This run uses the IHP SG13G2 PDK with a modified .lib file. The gates' delay, capacitance and power values were changed, so the results differ from those of the original IHP SG13G2. The other PDK files (.lef, .gds, wire RC) are unchanged.

[src/rtl/serial_mag_comparator_pkg.sv]
`default_nettype none
// ============================================================================
// Module   : cmp_pkg
// Purpose  : Shared types for the serial magnitude comparator. Holds the
//            controller state encoding, the 2-bit slice result encoding and
//            a helper for the width of the pair index.
// Ports    : none (package)
// Revision : 1.0 - initial release
// ============================================================================
package cmp_pkg;

  // Controller states
  typedef enum logic [1:0] {
    IDLE = 2'd0,
    RUN  = 2'd1,
    FIN  = 2'd2
  } state_t;

  // Result of one 2-bit slice compare
  typedef enum logic [1:0] {
    CMP_EQ = 2'b00,
    CMP_GT = 2'b01,
    CMP_LT = 2'b10
  } cmp_res_t;

  // Width of an index that counts n pairs. A single pair still needs a
  // one-bit register so the index never collapses to zero width.
  function automatic int idx_width(input int n);
    return (n > 1) ? $clog2(n) : 1;
  endfunction

endpackage

`default_nettype wire

[src/rtl/serial_mag_comparator_cmp2_slice.sv]
`default_nettype none
// ============================================================================
// Module   : cmp2_slice
// Purpose  : Purely combinational unsigned compare of two 2-bit values,
//            returning the cmp_pkg slice encoding.
// Ports    : i_a   [1:0]  operand A pair
//            i_b   [1:0]  operand B pair
//            o_res [1:0]  CMP_EQ / CMP_GT / CMP_LT
// Revision : 1.0 - initial release
// ============================================================================
module cmp2_slice
  import cmp_pkg::*;
(
  input  logic     [1:0] i_a,
  input  logic     [1:0] i_b,
  output cmp_res_t       o_res
);

  always_comb begin
    o_res = CMP_EQ;
    if (i_a > i_b) begin
      o_res = CMP_GT;
    end else if (i_a < i_b) begin
      o_res = CMP_LT;
    end
  end

endmodule

`default_nettype wire

[src/rtl/serial_mag_comparator.sv]
`default_nettype none
// ============================================================================
// Module   : serial_mag_comparator
// Purpose  : Compares two WIDTH-bit unsigned operands two bits per cycle,
//            MSB pair first, by time-sharing a single cmp2_slice. Start/done
//            handshake; one-hot gt/lt/eq result held until the next
//            comparison completes.
// Config   : SERIAL_CMP_EARLY_EXIT_EN - when defined, leave RUN on the first
//            differing pair instead of always walking all WIDTH/2 pairs.
// Params   : WIDTH  operand width, even and >= 2
// Ports    : clk          rising-edge clock
//            rst_n        synchronous active-low reset
//            i_start      request, accepted only in IDLE
//            i_a, i_b     operands, sampled on the accepting edge
//            o_busy       high while in RUN
//            o_done       one-cycle pulse, result valid
//            o_gt/o_lt/o_eq  one-hot comparison result
// Revision : 1.0 - initial release
// ============================================================================
module serial_mag_comparator
  import cmp_pkg::*;
#(
  parameter int WIDTH = 8
) (
  input  logic             clk,
  input  logic             rst_n,
  input  logic             i_start,
  input  logic [WIDTH-1:0] i_a,
  input  logic [WIDTH-1:0] i_b,
  output logic             o_busy,
  output logic             o_done,
  output logic             o_gt,
  output logic             o_lt,
  output logic             o_eq
);

  localparam int c_NPAIRS = WIDTH / 2;
  localparam int c_IDXW   = idx_width(c_NPAIRS);

  state_t             r_state;
  state_t             w_state_nxt;
  logic [WIDTH-1:0]   r_a;
  logic [WIDTH-1:0]   r_b;
  logic [c_IDXW-1:0]  r_idx;
  logic               r_decided;
  logic               r_gt_st;
  logic               r_lt_st;
  logic               r_gt;
  logic               r_lt;
  logic               r_eq;

  logic [1:0]         w_pa;
  logic [1:0]         w_pb;
  cmp_res_t           w_slice;
  logic               w_hit;
  logic               w_last;
  logic               w_run_done;
  logic               w_dec_nxt;
  logic               w_gt_nxt;
  logic               w_lt_nxt;

  // Pair select: route pair r_idx of the latched operands into the slice.
  always_comb begin
    w_pa = 2'b00;
    w_pb = 2'b00;
    for (int k = 0; k < c_NPAIRS; k++) begin
      if (r_idx == c_IDXW'(k)) begin
        w_pa = r_a[2*k +: 2];
        w_pb = r_b[2*k +: 2];
      end
    end
  end

  cmp2_slice u_slice (
    .i_a   (w_pa),
    .i_b   (w_pb),
    .o_res (w_slice)
  );

  // First unequal pair seen from the MSB side decides; later pairs are
  // ignored once r_decided is set.
  assign w_hit     = !r_decided && (w_slice != CMP_EQ);
  assign w_last    = (r_idx == '0);
  assign w_dec_nxt = r_decided | w_hit;
  assign w_gt_nxt  = w_hit ? (w_slice == CMP_GT) : r_gt_st;
  assign w_lt_nxt  = w_hit ? (w_slice == CMP_LT) : r_lt_st;

`ifdef SERIAL_CMP_EARLY_EXIT_EN
  assign w_run_done = w_last | w_hit;
`else
  assign w_run_done = w_last;
`endif

  always_comb begin
    w_state_nxt = r_state;
    case (r_state)
      IDLE:    if (i_start)    w_state_nxt = RUN;
      RUN:     if (w_run_done) w_state_nxt = FIN;
      FIN:                     w_state_nxt = IDLE;
      default:                 w_state_nxt = IDLE;
    endcase
  end

  always_ff @(posedge clk) begin
    if (!rst_n) begin
      r_state   <= IDLE;
      r_a       <= '0;
      r_b       <= '0;
      r_idx     <= '0;
      r_decided <= 1'b0;
      r_gt_st   <= 1'b0;
      r_lt_st   <= 1'b0;
      r_gt      <= 1'b0;
      r_lt      <= 1'b0;
      r_eq      <= 1'b0;
    end else begin
      r_state <= w_state_nxt;
      case (r_state)
        IDLE: begin
          // Result outputs are deliberately left alone here: the previous
          // answer stays visible until this comparison finishes.
          if (i_start) begin
            r_a       <= i_a;
            r_b       <= i_b;
            r_idx     <= c_IDXW'(c_NPAIRS - 1);
            r_decided <= 1'b0;
            r_gt_st   <= 1'b0;
            r_lt_st   <= 1'b0;
          end
        end
        RUN: begin
          r_decided <= w_dec_nxt;
          r_gt_st   <= w_gt_nxt;
          r_lt_st   <= w_lt_nxt;
          if (!w_last) begin
            r_idx <= r_idx - c_IDXW'(1);
          end
          // Publish the final sticky result on the edge entering FIN so the
          // outputs are already valid in the cycle that done is high.
          if (w_run_done) begin
            r_gt <= w_gt_nxt;
            r_lt <= w_lt_nxt;
            r_eq <= ~w_dec_nxt;
          end
        end
        default: begin
        end
      endcase
    end
  end

  assign o_busy = (r_state == RUN);
  assign o_done = (r_state == FIN);
  assign o_gt   = r_gt;
  assign o_lt   = r_lt;
  assign o_eq   = r_eq;

endmodule

`default_nettype wire

[config.mk]
export PLATFORM = ihp-sg13g2
export DESIGN_NAME = serial_mag_comparator
export DESIGN_NICKNAME = d
export VERILOG_FILES = /design/src/rtl/serial_mag_comparator_pkg.sv /design/src/rtl/serial_mag_comparator_cmp2_slice.sv /design/src/rtl/serial_mag_comparator.sv
export SDC_FILE = /design/constraint.sdc
export NUM_CORES = 1
export LEC_CHECK = 0
export ABC_AREA = 1
export ABC_CLOCK_PERIOD_IN_PS = 5600
export BUFFER_PORTS_ARGS = -buffer_cell sg13g2_buf_2
export CAP_MARGIN = 20
export CORE_MARGIN = 20
export CORE_UTILIZATION = 55
export CTS_CLUSTER_SIZE = 6
export DETAILED_ROUTE_END_ITERATION = 16
export GPL_ROUTABILITY_DRIVEN = 0
export HOLD_SLACK_MARGIN = 0.05
export LIB_FILES = /design/modified/sg13g2_stdcell_typ_1p20V_25C.lib
export PLACE_DENSITY_LB_ADDON = 0.2
export SLEW_MARGIN = 20
export SYNTH_ARGS = -nofsm -noshare
export SYNTH_HDL_FRONTEND = slang
export SYNTH_HIERARCHICAL = 1
export SYNTH_SLANG_ARGS = --single-unit
[constraint.sdc]
create_clock -name clk -period 5.6 [get_ports clk]
set_input_delay 1.12 -clock clk [delete_from_list [all_inputs] [get_ports clk]]
set_output_delay 1.12 -clock clk [all_outputs]
set_load 0.05 [all_outputs]
[ihp-sg13g2_excerpts/config.mk]
# Excerpt of ihp-sg13g2/config.mk
# A value set with ?= is a default, which the design's own settings replace.
export DONT_USE_CELLS += \
sg13g2_lgcp_1 \
sg13g2_sighold \
sg13g2_slgcp_1 \
sg13g2_dfrbp_2
export IO_PLACER_V ?= Metal2
export IO_PLACER_H ?= Metal3
export MIN_ROUTING_LAYER    ?= Metal2
export MAX_ROUTING_LAYER    ?= Metal5
[ihp-sg13g2_excerpts/tech.lef]
# Excerpt of ihp-sg13g2/lef/sg13g2_tech.lef
LAYER Metal1
  TYPE ROUTING ;
  DIRECTION HORIZONTAL ;
  PITCH 0.42 ;
  WIDTH 0.16 ;
END Metal1
LAYER Metal2
  TYPE ROUTING ;
  DIRECTION VERTICAL ;
  PITCH 0.48 ;
  WIDTH 0.20 ;
END Metal2
LAYER Metal3
  TYPE ROUTING ;
  DIRECTION HORIZONTAL ;
  PITCH 0.42 ;
  WIDTH 0.20 ;
END Metal3
LAYER Metal4
  TYPE ROUTING ;
  DIRECTION VERTICAL ;
  PITCH 0.48 ;
  WIDTH 0.20 ;
END Metal4
LAYER Metal5
  TYPE ROUTING ;
  DIRECTION HORIZONTAL ;
  PITCH 0.42 ;
  WIDTH 0.20 ;
END Metal5
# Excerpt of ihp-sg13g2/lef/sg13g2_stdcell.lef
SITE CoreSite
  CLASS CORE ;
  SIZE 0.48 BY 3.78 ;
END CoreSite
[ihp-sg13g2_excerpts/setRC.tcl]
# Excerpt of ihp-sg13g2/setRC.tcl
# kohm/um and pF/um, for estimates until the routed wires are extracted.
set_layer_rc -layer Metal2 -resistance 2.53519E-03 -capacitance 1.69121E-04
set_layer_rc -layer Metal3 -resistance 1.54329E-03 -capacitance 1.82832E-04
set_layer_rc -layer Metal4 -resistance 6.31424E-04 -capacitance 1.66454E-04
set_layer_rc -layer Metal5 -resistance 6.84051E-04 -capacitance 8.57431E-05
set_wire_rc -signal -resistance 2.07259E-03 -capacitance 1.73072E-04
set_wire_rc -clock -resistance 2.48603E-03 -capacitance 1.44812E-04
[ihp-sg13g2_excerpts/modified/cells.lib]
/* modified .lib (not the original values) */
/* Excerpt of the modified library that the flow read. It holds, for a selection of cell families,
   the type with the most total area after synthesis (run 1). It also covers part of the worst setup
   path after synthesis (run 1). Some of that path's arcs have their delay table, with only the
   index points near the path's slews and loads. Further tables are examples, with their first few
   index points only. Other cells, attributes and tables are omitted. */
/* /design/modified/sg13g2_stdcell_typ_1p20V_25C.lib (modified) */
library (sg13g2_stdcell_typ_1p20V_25C) {
  delay_model : table_lookup;
  capacitive_load_unit (1,pf);
  leakage_power_unit : "1pW";
  time_unit : "1ns";
  voltage_unit : "1V";
  nom_voltage : 1.2;
  power_lut_template (POWER_7x7ds1) {
    variable_1 : input_transition_time;
    variable_2 : total_output_net_capacitance;
  }
  lu_table_template (TIMING_DELAY_7x7ds1) {
    variable_1 : input_net_transition;
    variable_2 : total_output_net_capacitance;
  }
  power_lut_template (passive_POWER_7x1ds1) {
    variable_1 : input_transition_time;
  }
  cell (sg13g2_a22oi_1) {
    area : 10.8486;
    cell_leakage_power : 72.2098;
    pin (Y) {
      direction : "output";
      function : "!((A1*A2)+(B1*B2))";
      max_capacitance : 0.3;
      timing () {
        related_pin : "A1";
        timing_sense : negative_unate;
        timing_type : combinational;
        cell_rise (TIMING_DELAY_7x7ds1) {
          index_1 ("0.0186, 0.0966, 0.174");
          index_2 ("0.001, 0.0234, 0.039");
          values ( \
            "0.0735424, 0.252348, 0.375008", \
            "0.111558, 0.297644, 0.420811", \
            "0.134165, 0.335347, 0.459616" \
          );
        }
      }
    }
    pin (A1) {
      direction : "input";
      capacitance : 0.00279325;
    }
    pin (A2) {
      direction : "input";
      capacitance : 0.00278612;
    }
    pin (B1) {
      direction : "input";
      capacitance : 0.00273408;
    }
    pin (B2) {
      direction : "input";
      capacitance : 0.00271385;
    }
  }
  cell (sg13g2_and3_2) {
    area : 12.7008;
    cell_leakage_power : 210.771;
    pin (X) {
      direction : "output";
      function : "(A*B*C)";
      max_capacitance : 0.6;
      timing () {
        related_pin : "A";
        timing_sense : positive_unate;
        timing_type : combinational;
        cell_rise (TIMING_DELAY_7x7ds1) {
          index_1 ("0.0186, 0.0966, 0.174");
          index_2 ("0.001, 0.0468, 0.078");
          values ( \
            "0.1143, 0.204652, 0.25134", \
            "0.14962, 0.240652, 0.287001", \
            "0.177632, 0.270258, 0.316746" \
          );
        }
      }
    }
    pin (A) {
      direction : "input";
      capacitance : 0.00273327;
    }
    pin (B) {
      direction : "input";
      capacitance : 0.00270064;
    }
    pin (C) {
      direction : "input";
      capacitance : 0.00270479;
    }
  }
  cell (sg13g2_buf_16) {
    area : 45.36;
    cell_leakage_power : 1523.93;
    pin (X) {
      direction : "output";
      function : "A";
      max_capacitance : 4.8;
      timing () {
        related_pin : "A";
        timing_sense : positive_unate;
        timing_type : combinational;
        cell_rise (TIMING_DELAY_7x7ds1) {
          index_1 ("0.0186, 0.0966, 0.174");
          index_2 ("0.001, 0.3744");
          values ( \
            "0.0878723, 0.204009", \
            "0.146968, 0.264978", \
            "0.185301, 0.306477" \
          );
        }
      }
      internal_power () {
        related_pin : "A";
        rise_power (POWER_7x7ds1) {
          index_1 ("0.0186, 0.0966, 0.174");
          index_2 ("0.001, 0.3744, 0.624");
          values ( \
            "0.0534707, 0.059504, 0.0599061", \
            "0.0526299, 0.0568175, 0.0582073", \
            "0.0534864, 0.0558998, 0.0563158" \
          );
        }
      }
    }
    pin (A) {
      direction : "input";
      capacitance : 0.0213124;
    }
  }
  cell (sg13g2_dfrbpq_1) {
    area : 48.9888;
    cell_leakage_power : 587.093;
    pin (Q) {
      direction : "output";
      function : "IQ";
      max_capacitance : 0.3;
      timing () {
        related_pin : "CLK";
        timing_sense : non_unate;
        timing_type : rising_edge;
        cell_rise (TIMING_DELAY_7x7ds1) {
          index_1 ("0.0186, 0.0966");
          index_2 ("0.0234, 0.039");
          values ( \
            "0.358921, 0.429093", \
            "0.420717, 0.491077" \
          );
        }
      }
    }
    pin (CLK) {
      direction : "input";
      capacitance : 0.00357289;
      internal_power () {
        rise_power (passive_POWER_7x1ds1) {
          index_1 ("0.0186, 0.0966, 0.174");
          values ( \
            "0.00706995, 0.00682272, 0.00683962" \
          );
        }
      }
    }
    pin (D) {
      direction : "input";
      capacitance : 0.00183131;
    }
    pin (RESET_B) {
      direction : "input";
      capacitance : 0.00656179;
    }
    ff (IQ,IQN) {
      clear : "RESET_B'";
      clocked_on : "CLK";
      next_state : "D";
    }
  }
  cell (sg13g2_inv_1) {
    area : 5.4432;
    cell_leakage_power : 67.4134;
    pin (Y) {
      direction : "output";
      function : "!(A)";
      max_capacitance : 0.3;
    }
    pin (A) {
      direction : "input";
      capacitance : 0.00295347;
    }
  }
  cell (sg13g2_inv_4) {
    area : 10.8864;
    pin (Y) {
      direction : "output";
      function : "!(A)";
      max_capacitance : 1.2;
      timing () {
        related_pin : "A";
        timing_sense : negative_unate;
        timing_type : combinational;
        cell_fall (TIMING_DELAY_7x7ds1) {
          index_1 ("0.174, 0.3294");
          index_2 ("0.001, 0.0936");
          values ( \
            "0.0662903, 0.251701", \
            "0.082759, 0.336075" \
          );
        }
      }
    }
    pin (A) {
      direction : "input";
      capacitance : 0.0115577;
    }
  }
  cell (sg13g2_nand2_1) {
    area : 7.2576;
    cell_leakage_power : 65.8089;
    pin (Y) {
      direction : "output";
      function : "!(A*B)";
      max_capacitance : 0.3;
      timing () {
        related_pin : "A";
        timing_sense : negative_unate;
        timing_type : combinational;
        cell_rise (TIMING_DELAY_7x7ds1) {
          index_1 ("0.0186, 0.0966, 0.174");
          index_2 ("0.001, 0.0234");
          values ( \
            "0.0436186, 0.166772", \
            "0.0839148, 0.248665", \
            "0.104024, 0.313551" \
          );
        }
      }
    }
    pin (A) {
      direction : "input";
      capacitance : 0.00305909;
    }
    pin (B) {
      direction : "input";
      capacitance : 0.00315681;
    }
  }
  cell (sg13g2_nor2_1) {
    area : 7.2576;
    cell_leakage_power : 66.3388;
    pin (Y) {
      direction : "output";
      function : "!(A+B)";
      max_capacitance : 0.3;
      timing () {
        related_pin : "B";
        timing_sense : negative_unate;
        timing_type : combinational;
        cell_rise (TIMING_DELAY_7x7ds1) {
          index_1 ("0.0186, 0.0966");
          index_2 ("0.0234, 0.039, 0.0648, 0.108");
          values ( \
            "0.201461, 0.309572, 0.48742, 0.785326", \
            "0.243826, 0.352057, 0.53059, 0.828997" \
          );
        }
      }
      internal_power () {
        related_pin : "B";
        rise_power (POWER_7x7ds1) {
          index_1 ("0.0186, 0.0966");
          index_2 ("0.001, 0.0234, 0.039");
          values ( \
            "0.00118087, 0.00140174, 0.00140306", \
            "0.00113677, 0.00126783, 0.00128661" \
          );
        }
      }
    }
    pin (A) {
      direction : "input";
      capacitance : 0.0035576;
    }
    pin (B) {
      direction : "input";
      capacitance : 0.0034153;
    }
  }
  cell (sg13g2_o21ai_1) {
    area : 9.072;
    cell_leakage_power : 94.98;
    pin (Y) {
      direction : "output";
      function : "!((A1+A2)*B1)";
      max_capacitance : 0.3;
      timing () {
        related_pin : "A1";
        timing_sense : negative_unate;
        timing_type : combinational;
        cell_rise (TIMING_DELAY_7x7ds1) {
          index_1 ("0.0186, 0.0966, 0.174");
          index_2 ("0.001, 0.0234");
          values ( \
            "0.0882308, 0.295188", \
            "0.12586, 0.337962", \
            "0.150327, 0.37457" \
          );
        }
      }
    }
    pin (A1) {
      direction : "input";
      capacitance : 0.00377614;
    }
    pin (A2) {
      direction : "input";
      capacitance : 0.00374147;
    }
    pin (B1) {
      direction : "input";
      capacitance : 0.00359479;
    }
  }
  cell (sg13g2_tiehi) {
    area : 7.2576;
    cell_leakage_power : 36.5816;
    pin (L_HI) {
      direction : "output";
      function : "1";
    }
  }
}
# results with the modified .lib
The excerpt's cells in the synthesized netlist (run 1)
{ "synth_cells_by_type": {"columns": ["cell_type", "n", "total_area_um2"], "rows": [
  ["dfrbpq_1", 26, 1273.7],
  ["nor2_1", 46, 333.8],
  ["buf_16", 3, 136.1],
  ["a22oi_1", 8, 86.8],
  ["inv_1", 10, 54.4],
  ["o21ai_1", 5, 45.4],
  ["inv_4", 3, 32.7],
  ["nand2_1", 4, 29.0],
  ["and3_2", 1, 12.7],
  ["tiehi", 1, 7.3],
  ["types not in the excerpt (9)", 56, 626.0],
  ["total", 163, 2637.8]
]} }

Cell delays on the worst setup path before layout (run 1)
No wires, ideal clock.
{ "synth_launch": {"kind": "flip-flop to output port", "launch_clk_at_ns": 0.0000} }
{ "synth_path_arcs": {"columns": ["cell_type", "pins", "edge_in_out", "input_transition_ns", "load_cap_pF", "arc_delay_ns", "out_arrival_ns"], "rows": [
  ["dfrbpq_1", "CLK->Q", "rise->rise", 0.0000, 0.0263, 0.3570, 0.3570],
  ["inv_4", "A->Y", "rise->fall", 0.1856, 0.0096, 0.0851, 0.4422],
  ["nor2_1", "B->Y", "fall->rise", 0.0632, 0.0500, 0.4098, 0.8520]
]} }
{ "synth_path_end": {"arrival_ns": 0.8520, "required_time_ns": 4.4800, "path_slack_ns": 3.6280} }

# results with the modified .lib
==> results of run 1 <==
==> tightest hold or removal path, cell delays in order, from the launching register on <==
cell,delay [ns]
dfrbpq_1,0.36
nor2_1,0.09
nor3_1,0.06
==> power by group through the flow <==
stage          Clock [W]  Sequential, W  Combinational [W]
3_5_place_dp           0       0.000183          0.0000645
2_1_floorplan          0       0.000184          0.0000518
6_report       0.0000621       0.000178          0.0000652
4_1_cts        0.0000647       0.000178          0.0000647
5_1_grt        0.0000701       0.000180          0.0000734
3_3_place_gp           0       0.000183          0.0000617
==> flip-flops by register name, summed over array words and instances (netlist names), 2 cells and up <==
| signal | cells |
|---|---|
| r_state | 2 |
| r_b | 8 |
| r_idx | 2 |
| r_a | 8 |
==> Yosys cell counts <==
| library cell | instances |
|---|---|
| nand2_1 | 4 |
| inv_2 | 3 |
| nor2_2 | 14 |
| buf_2 | 2 |
| a22oi_1 | 8 |
| nor2_1 | 46 |
| inv_16 | 1 |
| and2_1 | 1 |
| tiehi | 1 |
| nor3_1 | 12 |
| o21ai_1 | 5 |
| inv_1 | 10 |
| and3_2 | 1 |
| nor2b_1 | 10 |
| a21oi_1 | 3 |
| inv_4 | 3 |
| buf_16 | 3 |
| dfrbpq_1 | 26 |
| nor3_2 | 10 |
==> worst paths after layout <==
| path | from | to | cells after the start |
|---|---|---|---|
| max reg2reg | r_idx[0] | r_gt_st | 13 |
| min reg2reg | r_a[5] | r_a[5] | 2 |
| min | r_a[5] | r_a[5] | 2 |
| max | r_idx[0] | r_gt_st | 13 |
==> stage by stage <==
stage	cells	hold WS, ns	util, %
floorplan	188	0.455	-
global placement	212	0.480	66.1
detailed placement	212	0.495	66.1
CTS	219	0.546	67.6
global route	219	0.574	67.6
finish	219	0.540	67.6
==> layer usage <==
| layer | wire length [um] | vias up |
|---|---|---|
| Metal5 | 1 | - |
| Metal4 | 94 | 2 |
| Metal3 | 1670 | 22 |
| Metal2 | 2450 | 477 |
| Metal1 | - | 628 |
==> layout make-up <==
class / instances / area (um2) / share of cell area, %
flip-flops and latches: 26 / 1270 / 42.7
clock buffers: 7 / 63.5 / 2.13
inverters: 17 / 143 / 4.81
tie cells: 26 / 189 / 6.33
multi-input cells: 114 / 1060 / 35.5
repair buffers: 29 / 252 / 8.46
==> cell families after synthesis <==
family / after synthesis / share of synthesized area [%]
other cells: 1 / 0.275
buf+inv: 22 / 11.3
flops: 26 / 48.3
simple gates: 98 / 34.1
compound gates: 16 / 6.04
==> results by group, run 1 <==
Run status
  • Status: finished clean

Placement
  • DP HPWL: 3470 um
  • Dpl ws: 2.82 ns
  • Number of port buffers: 23
  • DP Area: 2920 um2

Timing
  • Final setup vio count: 0
  • Max_slew headroom: 83.7%
  • Fin crit period: 2.48 ns
  • Fmax: 0.403 GHz
  • Final period utilization: 44.3%
  • Worst-Margin Slew: 0.408 ns
  • Clk_skew: 0.0163 ns
  • RSZ-0062 raised after global routing: no
  • Fin. max-slew vios: 0
  • Setup_tns: 0 ns
  • Final Hold Fails: 0
  • Max-fanout violation count: 0
  • Final setup margin: 3.12 ns

Floorplanning
  • Die width: 109 um
  • Die H: 109 um
  • Initial core utilization: 59.8%
  • IO Count: 24
  • Number of tapcells: 0
  • Core ar.: 4410 um2
  • Site Rows: 17
  • Total Die Area: 11900 um2

Power and ir drop
  • Psw: 0.000100 W
  • Combinational Power Share: 21.3%
  • Clock power frac: 20.3%
  • Sw Share: 32.8%
  • Flop pwr share: 58.3%
  • Lkg Pwr: 76.5 nW
  • PwrDens: 102 nW/um2
  • Internal power: 0.000205 W
  • Total Power: 0.000305 W
  • Peak supply drop: 1.13 mV

Final layout
  • Diodes inserted: 0
  • Fill cells: 229
  • Commonest non-fill, non-tap cell in the layout: nor2_1
  • Area delta synth->final: 13.0%
  • Fin nets: 238
  • Share of cells above drive strength 1: 28.3%
  • Most frequent cells in the layout: nor2_1 (46), buf_2 (30), dfrbpq_1 (26), tiehi (26), nor2_2 (14)
  • Fin area: 2980 um2

Detailed routing
  • Routed wire per std cell: 19.2 um
  • Post-route ant nets: 0
  • Overall via count from detail_route: 1129
  • Via/cell ratio: 5.16
  • First-pass iteration count of the detailed router: 4
  • Drt drc: 0
  • Iter 0 DRT Violations: 68
  • Drt total wl: 4210 um

GRT
  • Gr busiest metal: Metal2
  • Vias in the first global route: 1158
  • Initial antenna violation count: 0
  • Global-route wire length before repair: 7000 um
  • Grt Metal4 use: 0%
  • Largest net degree at the start of global routing: 9
  • Metal2 usage in global routing: 14.4%
  • GR Overflow Total: 0
  • Total track usage: 5.29%
  • Metal3 GRT Util: 7.61%

Clocking
  • TritonCTS Buffers: 5
  • Skew-Pair Late Insertion Delay: 0.38 ns
  • Clock transition at path regs: 0.13 ns
  • Clk root buf: buf_2
  • # Post-CTS Setup Buffers: 0
  • Htree depth: 2
  • CTS resizes: 0
  • CTS tree: built
  • Clock Path Buffers: 2
  • Clock sinks: 26
  • Hold_buf cts: 0

Hold path
  • Worst hold path type: flip-flop to flip-flop

Synth
  • Syn_area_per_cell: 16.2 um2
  • Mapped Area: 2640 um2
  • Ys Warns: 4
  • FF+latch count, synth: 26
  • Post-synth top area cell: dfrbpq_1
  • Cells after Synth: 163
  • Post-synth cell types: 19
  • Post-synth top area share: 48.3%
  • Synth area leaders: dfrbpq_1 (48%), nor2_1 (13%), nor3_2 (6.2%)
  • Sequential share of the synthesized area: 48.3%

Critical path
  • Worst R2R Setup Slack: 3.12 ns
  • Crit end category: flip-flop
  • Arrival time worst endpoint: 2.67 ns
  • CP Launch Type: flip-flop
  • Delay of the slowest critical-path stage: 0.42 ns
  • Cell family with most CP delay: simple AND/OR/NAND/NOR gates
  • Critical-path top delay cell: dfrbpq_1
  • Most frequent CP cell: nor2b_1
  • Worst Path Buf+Inv: 3
  • Ordered cell list for the critical path: inv_1, nor2_1, a22oi_1, nand2_1, nor2_2, inv_1, nor2b_1, inv_1, nor2_1, nor2b_1, nor3_1, nor2b_1, nor2b_1
  • Crit-path max FO: 5
  • Crit Path Category: flip-flop to flip-flop
  • Critical Path RT: 5.79 ns

Job
  • Max-Cap Viols: 0
Power figures use the tool's default switching activity.
==> run 2: changes to the inputs <==
- ABC_CLOCK_PERIOD_IN_PS: 5600 -> 2400
- clock period: 5.6 -> 2.4 ns (I/O delays scaled with it)
# results with the modified .lib
==> run 2 against run 1 <==
Effect of this change:
- via count down 0.44%
- flip-flop and latch count did not move
- combinational power is 140% higher
- clock skew is 0.0081 ns lower
- critical path depth grew 1
- die area did not move
- first-iteration DRC count shrank 24%
- cell area up 1.5%
- critical path type unchanged
==> results by group, run 2 (synthesis gave the netlist of run 1 again) <==
Run status
  • Status: finished clean

Clocking
  • Clk root buf: buf_2
  • Clock Path Buffers: 2 (unchanged)
  • Skew-Pair Late Insertion Delay: 0.36 ns (-0.02 ns)
  • TritonCTS Buffers: 5 (unchanged)
  • Clock sinks: 26 (unchanged)
  • Clock transition at path regs: 0.14 ns (about the same)
  • CTS tree: built
  • Htree depth: 2 (unchanged)

GRT
  • Largest net degree at the start of global routing: 9 (unchanged)
  • Vias in the first global route: 1142 (-1.4%)
  • Global-route wire length before repair: 6890 um (-1.5%)
  • Initial antenna violation count: 0 (unchanged)
  • GR Overflow Total: 0 (unchanged)
  • Total track usage: 5.14% (-0.15 points)

Floorplanning
  • Initial core utilization: 59.8% (unchanged)
  • Site Rows: 17 (unchanged)
  • Core ar.: 4410 um2 (unchanged)
  • IO Count: 24 (unchanged)
  • Die width: 109 um (unchanged)
  • Number of tapcells: 0 (unchanged)
  • Total Die Area: 11900 um2 (unchanged)
  • Die H: 109 um (unchanged)

Placement
  • Number of port buffers: 23 (unchanged)
  • DP HPWL: 3420 um (-1.7%)

Critical path
  • Crit-path max FO: 5 (unchanged)
  • Ordered cell list for the critical path: inv_1, nor2_2, a22oi_1, nand2_2, inv_2, nor2_2, inv_1, nor2b_1, inv_1, nor2_1, nor2b_1, nor3_1, nor2b_1, nor2b_1
  • Cell family with most CP delay: simple AND/OR/NAND/NOR gates
  • Critical Path RT: 2.58 ns (-3.21 ns)
  • Crit Path Category: flip-flop to flip-flop
  • Arrival time worst endpoint: 2.41 ns (-0.26 ns)
  • CP Launch Type: flip-flop
  • Critical-path top delay cell: dfrbpq_2
  • Worst Path Buf+Inv: 4 (+1)
  • Crit end category: flip-flop
  • Delay of the slowest critical-path stage: 0.41 ns (about the same)
  • Most frequent CP cell: nor2b_1

Timing
  • Clk_skew: 0.00815 ns (-0.00814 ns)
  • Worst-Margin Slew: 0.443 ns (+0.0349 ns)
  • Fin. max-slew vios: 0 (unchanged)
  • Fmax: 0.450 GHz (+12%)
  • Hold slack: 0.354 ns (-0.186 ns)
  • Final period utilization: 92.7% (+48 points)
  • Final setup vio count: 0 (unchanged)
  • Fin crit period: 2.22 ns (-0.256 ns)
  • Setup_tns: 0 ns (unchanged)
  • Max-fanout violation count: 0 (unchanged)
  • Final Hold Fails: 0 (unchanged)
  • Max_slew headroom: 82.3% (-1.4 points)

Power and ir drop
  • Combinational Power Share: 21.7% (+0.4 points)
  • Clock power frac: 19.9% (-0.4 points)
  • Sw Share: 32.9% (+0.095 points)
  • Flop pwr share: 58.3% (about the same)
  • Psw: 0.000236 W (+140%)
  • Internal power: 0.000480 W (+130%)
  • Peak supply drop: 2.18 mV (+93%)
  • Lkg Pwr: 75.0 nW (-2.0%)
  • PwrDens: 237 nW/um2 (+130%)

Detailed routing
  • Routed wire per std cell: 18.9 um (-1.7%)
  • Via/cell ratio: 5.06 (-1.8%)
  • Overall via count from detail_route: 1124 (-0.44%)
  • Drt total wl: 4200 um (-0.36%)
  • First-pass iteration count of the detailed router: 4 (unchanged)
  • Drt drc: 0 (unchanged)
  • Iter 0 DRT Violations: 52 (-24%)
  • Post-route ant nets: 0 (unchanged)

Final layout
  • Most frequent cells in the layout: nor2_1 (43), buf_2 (30), tiehi (26), dfrbpq_1 (24), nor2_2 (17)
  • Commonest non-fill, non-tap cell in the layout: nor2_1
  • Diodes inserted: 0 (unchanged)
  • Fin nets: 241 (+1.3%)
  • Share of cells above drive strength 1: 31.1% (+2.8 points)
  • Area delta synth->final: 14.6%
  • Top Registers: r_a x8, r_b x8

Job
  • Max-Cap Viols: 0 (unchanged)

Hold path
  • Worst hold path type: input port to flip-flop
[run 2: worst paths after layout]
| path | from | endpoint | slack (ns) | cells past startpoint |
|---|---|---|---|---|
| setup / recovery | r_idx[1] | r_gt_st | 0.18 | 14 |
| hold / removal | i_b[2] | r_b[2] | 0.35 | 3 |
| setup reg to reg | r_idx[1] | r_gt_st | 0.18 | 14 |
| hold reg to reg | r_a[3] | r_a[3] | 0.54 | 2 |
[run 2: final cells by class]
type | instances | area [um2]
clock buffer | 7 | 63.5
fill | 237 | 1390
inverter | 17 | 143
multi-input combinational | 114 | 1080
sequential | 26 | 1280
tie | 26 | 189
timing repair buffer | 32 | 274
[run 2: metal layers]
layer / track usage, % / vias up / routed length (um)
Metal5: 0 / - / 0
Metal4: 0.480 / 0 / 105
Metal3: 7.44 / 16 / 1690
Metal2: 13.5 / 471 / 2400
Metal1: - / 637 / -
[run 2: worst register-to-register path: stages, from the launching register on]
cell and delay [ns]:
dfrbpq_2 0.41, inv_1 0.15, nor2_2 0.12, a22oi_1 0.17
nand2_2 0.20, inv_2 0.09, nor2_2 0.06, inv_1 0.06
nor2b_1 0.15, inv_1 0.08, nor2_1 0.16, nor2b_1 0.12
nor3_1 0.13, nor2b_1 0.07, nor2b_1 0.07
[run 2: repair_timing]
item / 4_1_cts / 5_1_grt
endpoints found under the setup margin: 0 / 4
hold buffers: 0 / 0
setup buffers: 0 / 1
gates resized for setup: 0 / 7
[run 2: through the flow]
stage | cell area (um2) | cells | power [W] | worst slack (ns) | util (%)
6_report | 3020 | 222 | 0.000717 | 0.176 | 68.6
5_1_grt | 3020 | 222 | 0.000761 | -0.00870 | 68.6
4_1_cts | 3000 | 221 | 0.000720 | 0.0361 | 67.9
3_5_place_dp | 2930 | 214 | 0.000579 | 0.118 | 66.5
3_3_place_gp | 2930 | 214 | 0.000571 | 0.241 | 66.5
2_1_floorplan | 2820 | 188 | 0.000551 | 0.444 | -
[run 2: power by group through the flow]
stage                     Clock (W)  Sequential, W  Combinational (W)
after floorplan                   0       0.000430           0.000121
after global placement            0       0.000428           0.000144
after detailed placement          0       0.000429           0.000150
after CTS                  0.000151       0.000418           0.000152
after global routing       0.000165       0.000422           0.000174
final                      0.000143       0.000418           0.000156
==> run 3: changes to the inputs <==
- CORE_UTILIZATION: 55 -> 40
# results with the modified .lib
==> run 3 against run 2 <==
Effect of this change:
- count of clock-buffer cells in the layout stayed put
- global-route usage is 0.71 points lower
- cell area is 0.18% higher
- critical endpoint is now r_lt_st
- clock power is 24% higher
- largest cell class unchanged
- worst setup slack better by 0.048 ns
- sequential power hardly changed
- flip-flop and latch count stayed put
- wire length is 5.1% higher
- register-to-register slack better by 0.05 ns
- highest routed layer unchanged
- fmax is 2.2% higher
==> results by group, run 3 (synthesis gave the netlist of run 1 again) <==
Run status
  • Status: finished clean

Detailed routing
  • Drt drc: 0 (unchanged)
  • Metal4 wire length: 56 um (-47%)
  • Overall via count from detail_route: 1099 (-2.2%)
  • Post-route ant nets: 0 (unchanged)
  • Metal3 wire len: 1790 um (+6.2%)
  • First-pass iteration count of the detailed router: 5 (+1)
  • Iter 0 DRT Violations: 39 (-25%)
  • Drt total wl: 4410 um (+5.1%)
  • Routed wire per std cell: 20.1 um (+6.5%)
  • Wl on Metal2: 2560 um (+6.5%)
  • Via/cell ratio: 5.02 (-0.88%)

Final layout
  • Area delta synth->final: 14.9%
  • Diodes inserted: 0 (unchanged)
  • Commonest non-fill, non-tap cell in the layout: nor2_1
  • Most frequent cells in the layout: nor2_1 (43), dfrbpq_1 (26), tiehi (26), buf_2 (25), nor2_2 (17)
  • Layout Cells excl Fill: 219 (-1.4%)
  • Top Registers: r_a x8, r_b x8
  • Post-layout util: 49.7% (-19 points)
  • Fin nets: 238 (-1.2%)
  • Share of cells above drive strength 1: 31.5% (+0.43 points)

Timing
  • Fin. max-slew vios: 0 (unchanged)
  • Fin crit period: 2.18 ns (-0.0479 ns)
  • Final period utilization: 90.7% (-2.0 points)
  • RSZ-0062 raised after global routing: no
  • Final Hold Fails: 0 (unchanged)
  • Setup_tns: 0 ns (unchanged)
  • Max_slew headroom: 83.1% (+0.72 points)
  • Final setup vio count: 0 (unchanged)
  • Max-fanout violation count: 0 (unchanged)
  • Worst-Margin Slew: 0.425 ns (-0.0180 ns)
  • Clk_skew: 0.00661 ns (-0.00154 ns)
  • Fmax: 0.460 GHz (+2.2%)

Floorplanning
  • Total Die Area: 14700 um2 (+23%)
  • Number of tapcells: 0 (unchanged)
  • Site Rows: 20 (+3)
  • Die H: 121 um (+11%)
  • Initial core utilization: 43.3% (-17 points)
  • Die width: 121 um (+11%)
  • Core ar.: 6100 um2 (+38%)
  • IO Count: 24 (unchanged)

GRT
  • GR Overflow Total: 0 (unchanged)
  • Vias in the first global route: 1200 (+5.1%)
  • Global-route wire length before repair: 7160 um (+3.9%)
  • Initial antenna violation count: 0 (unchanged)
  • Largest net degree at the start of global routing: 9 (unchanged)
  • Total track usage: 4.43% (-0.71 points)

Hold path
  • Worst hold path type: input port to flip-flop

Clocking
  • TritonCTS Buffers: 5 (unchanged)
  • Clock sinks: 26 (unchanged)
  • Clock Path Buffers: 2 (unchanged)
  • Htree depth: 2 (unchanged)
  • Clk root buf: buf_4
  • # Post-CTS Setup Buffers: 0 (unchanged)
  • Clock transition at path regs: 0.09 ns (-0.05 ns)
  • CTS tree: built
  • Skew-Pair Late Insertion Delay: 0.35 ns (about the same)

Placement
  • DP HPWL: 3630 um (+6.2%)
  • Number of port buffers: 23 (unchanged)
  • Placed cell count: 212 (-0.93%)

Critical path
  • Delay of the slowest critical-path stage: 0.43 ns (+0.02 ns)
  • CP Launch Type: flip-flop
  • Crit end category: flip-flop
  • Most frequent CP cell: nor2b_1
  • Arrival time worst endpoint: 2.34 ns (-0.07 ns)
  • Critical-path top delay cell: dfrbpq_1
  • Worst R2R Setup Slack: 0.22 ns (+0.05 ns)
  • Ordered cell list for the critical path: inv_2, nor2_2, a22oi_1, nand2_1, nor2b_1, nor2_1, nor2b_1, inv_1, nor2_1, nor2b_1, nor3_1, nor2b_1, nor2b_1
  • Crit-path max FO: 5 (unchanged)
  • Crit Path Category: flip-flop to flip-flop
  • Critical Path RT: 2.56 ns (-0.02 ns)

Power and ir drop
  • Peak supply drop: 1.91 mV (-12%)
  • Lkg Pwr: 140 nW (+87%)
  • PwrDens: 248 nW/um2 (+4.7%)

Job
  • Max-Cap Viols: 0 (unchanged)
-- run 3: cell count changes in the layout (fill, tap and decap cells not counted) --
cell / previous run / this run
dfrbpq_1: 24 / 26
buf_1: 9 / 6
inv_2: 3 / 5
buf_4: 0 / 5
inv_1: 10 / 8
buf_2: 30 / 25
dfrbpq_2: 2 / 0
-- run 3: cell type report --
cell class,instances,area [um2]
clock buffers,7,90.7
multi-input cells,114,1080
repair buffers,29,252
inverters,17,147
tie cells,26,189
fillers,374,3070
flip-flops and latches,26,1270
-- run 3: worst paths after layout --
| path | start | to | cells after the start |
|---|---|---|---|
| hold reg to reg | r_a[7] | r_a[7] | 2 |
| setup / recovery | r_idx[0] | r_lt_st | 13 |
| setup reg to reg | r_idx[0] | r_lt_st | 13 |
| hold / removal | rst_n | r_gt_st | 2 |
-- run 3: critical path: cells and delay by family (launching register included) --
kind,cells,cell delay (ns)
AND/OR/NAND/NOR,10,1.21
flip-flops,1,0.43
buffers and inverters,2,0.24
AO/OA/AOI/OAI,1,0.11
-- run 3: timing repair --
item / 4_1_cts / 5_1_grt
setup endpoints to repair: 0 / 4
gates resized for setup: 0 / 7
hold buffers: 0 / 0
-- run 3: per-layer routing --
layer	part of all wire (%)	track usage [%]	vias to the layer above
Metal5	0	0	-
Metal4	1.3	0	0
Metal3	41	6.56	13
Metal2	58	11.8	454
Metal1	-	-	632
-- run 3: metrics by stage --
stage	setup slack, ns	instance area, um2	power, W	hold WS, ns
after global placement	0.199	2920	0.000573	0.485
after CTS	0.114	3010	0.000756	0.372
after global routing	0.0435	3030	0.000796	0.355
after floorplan	0.444	2820	0.000551	0.455
final	0.224	3030	0.000752	0.385
after detailed placement	0.181	2920	0.000579	0.494
-- run 3: power by group --
| part | internal [W] | total [W] | switching (W) |
|---|---|---|---|
| sequential | 0.000401 | 0.000420 | 0.0000187 |
| clock | 0.0000676 | 0.000178 | 0.000110 |
| combinational | 0.0000386 | 0.000154 | 0.000115 |
| total | 0.000507 | 0.000752 | 0.000244 |
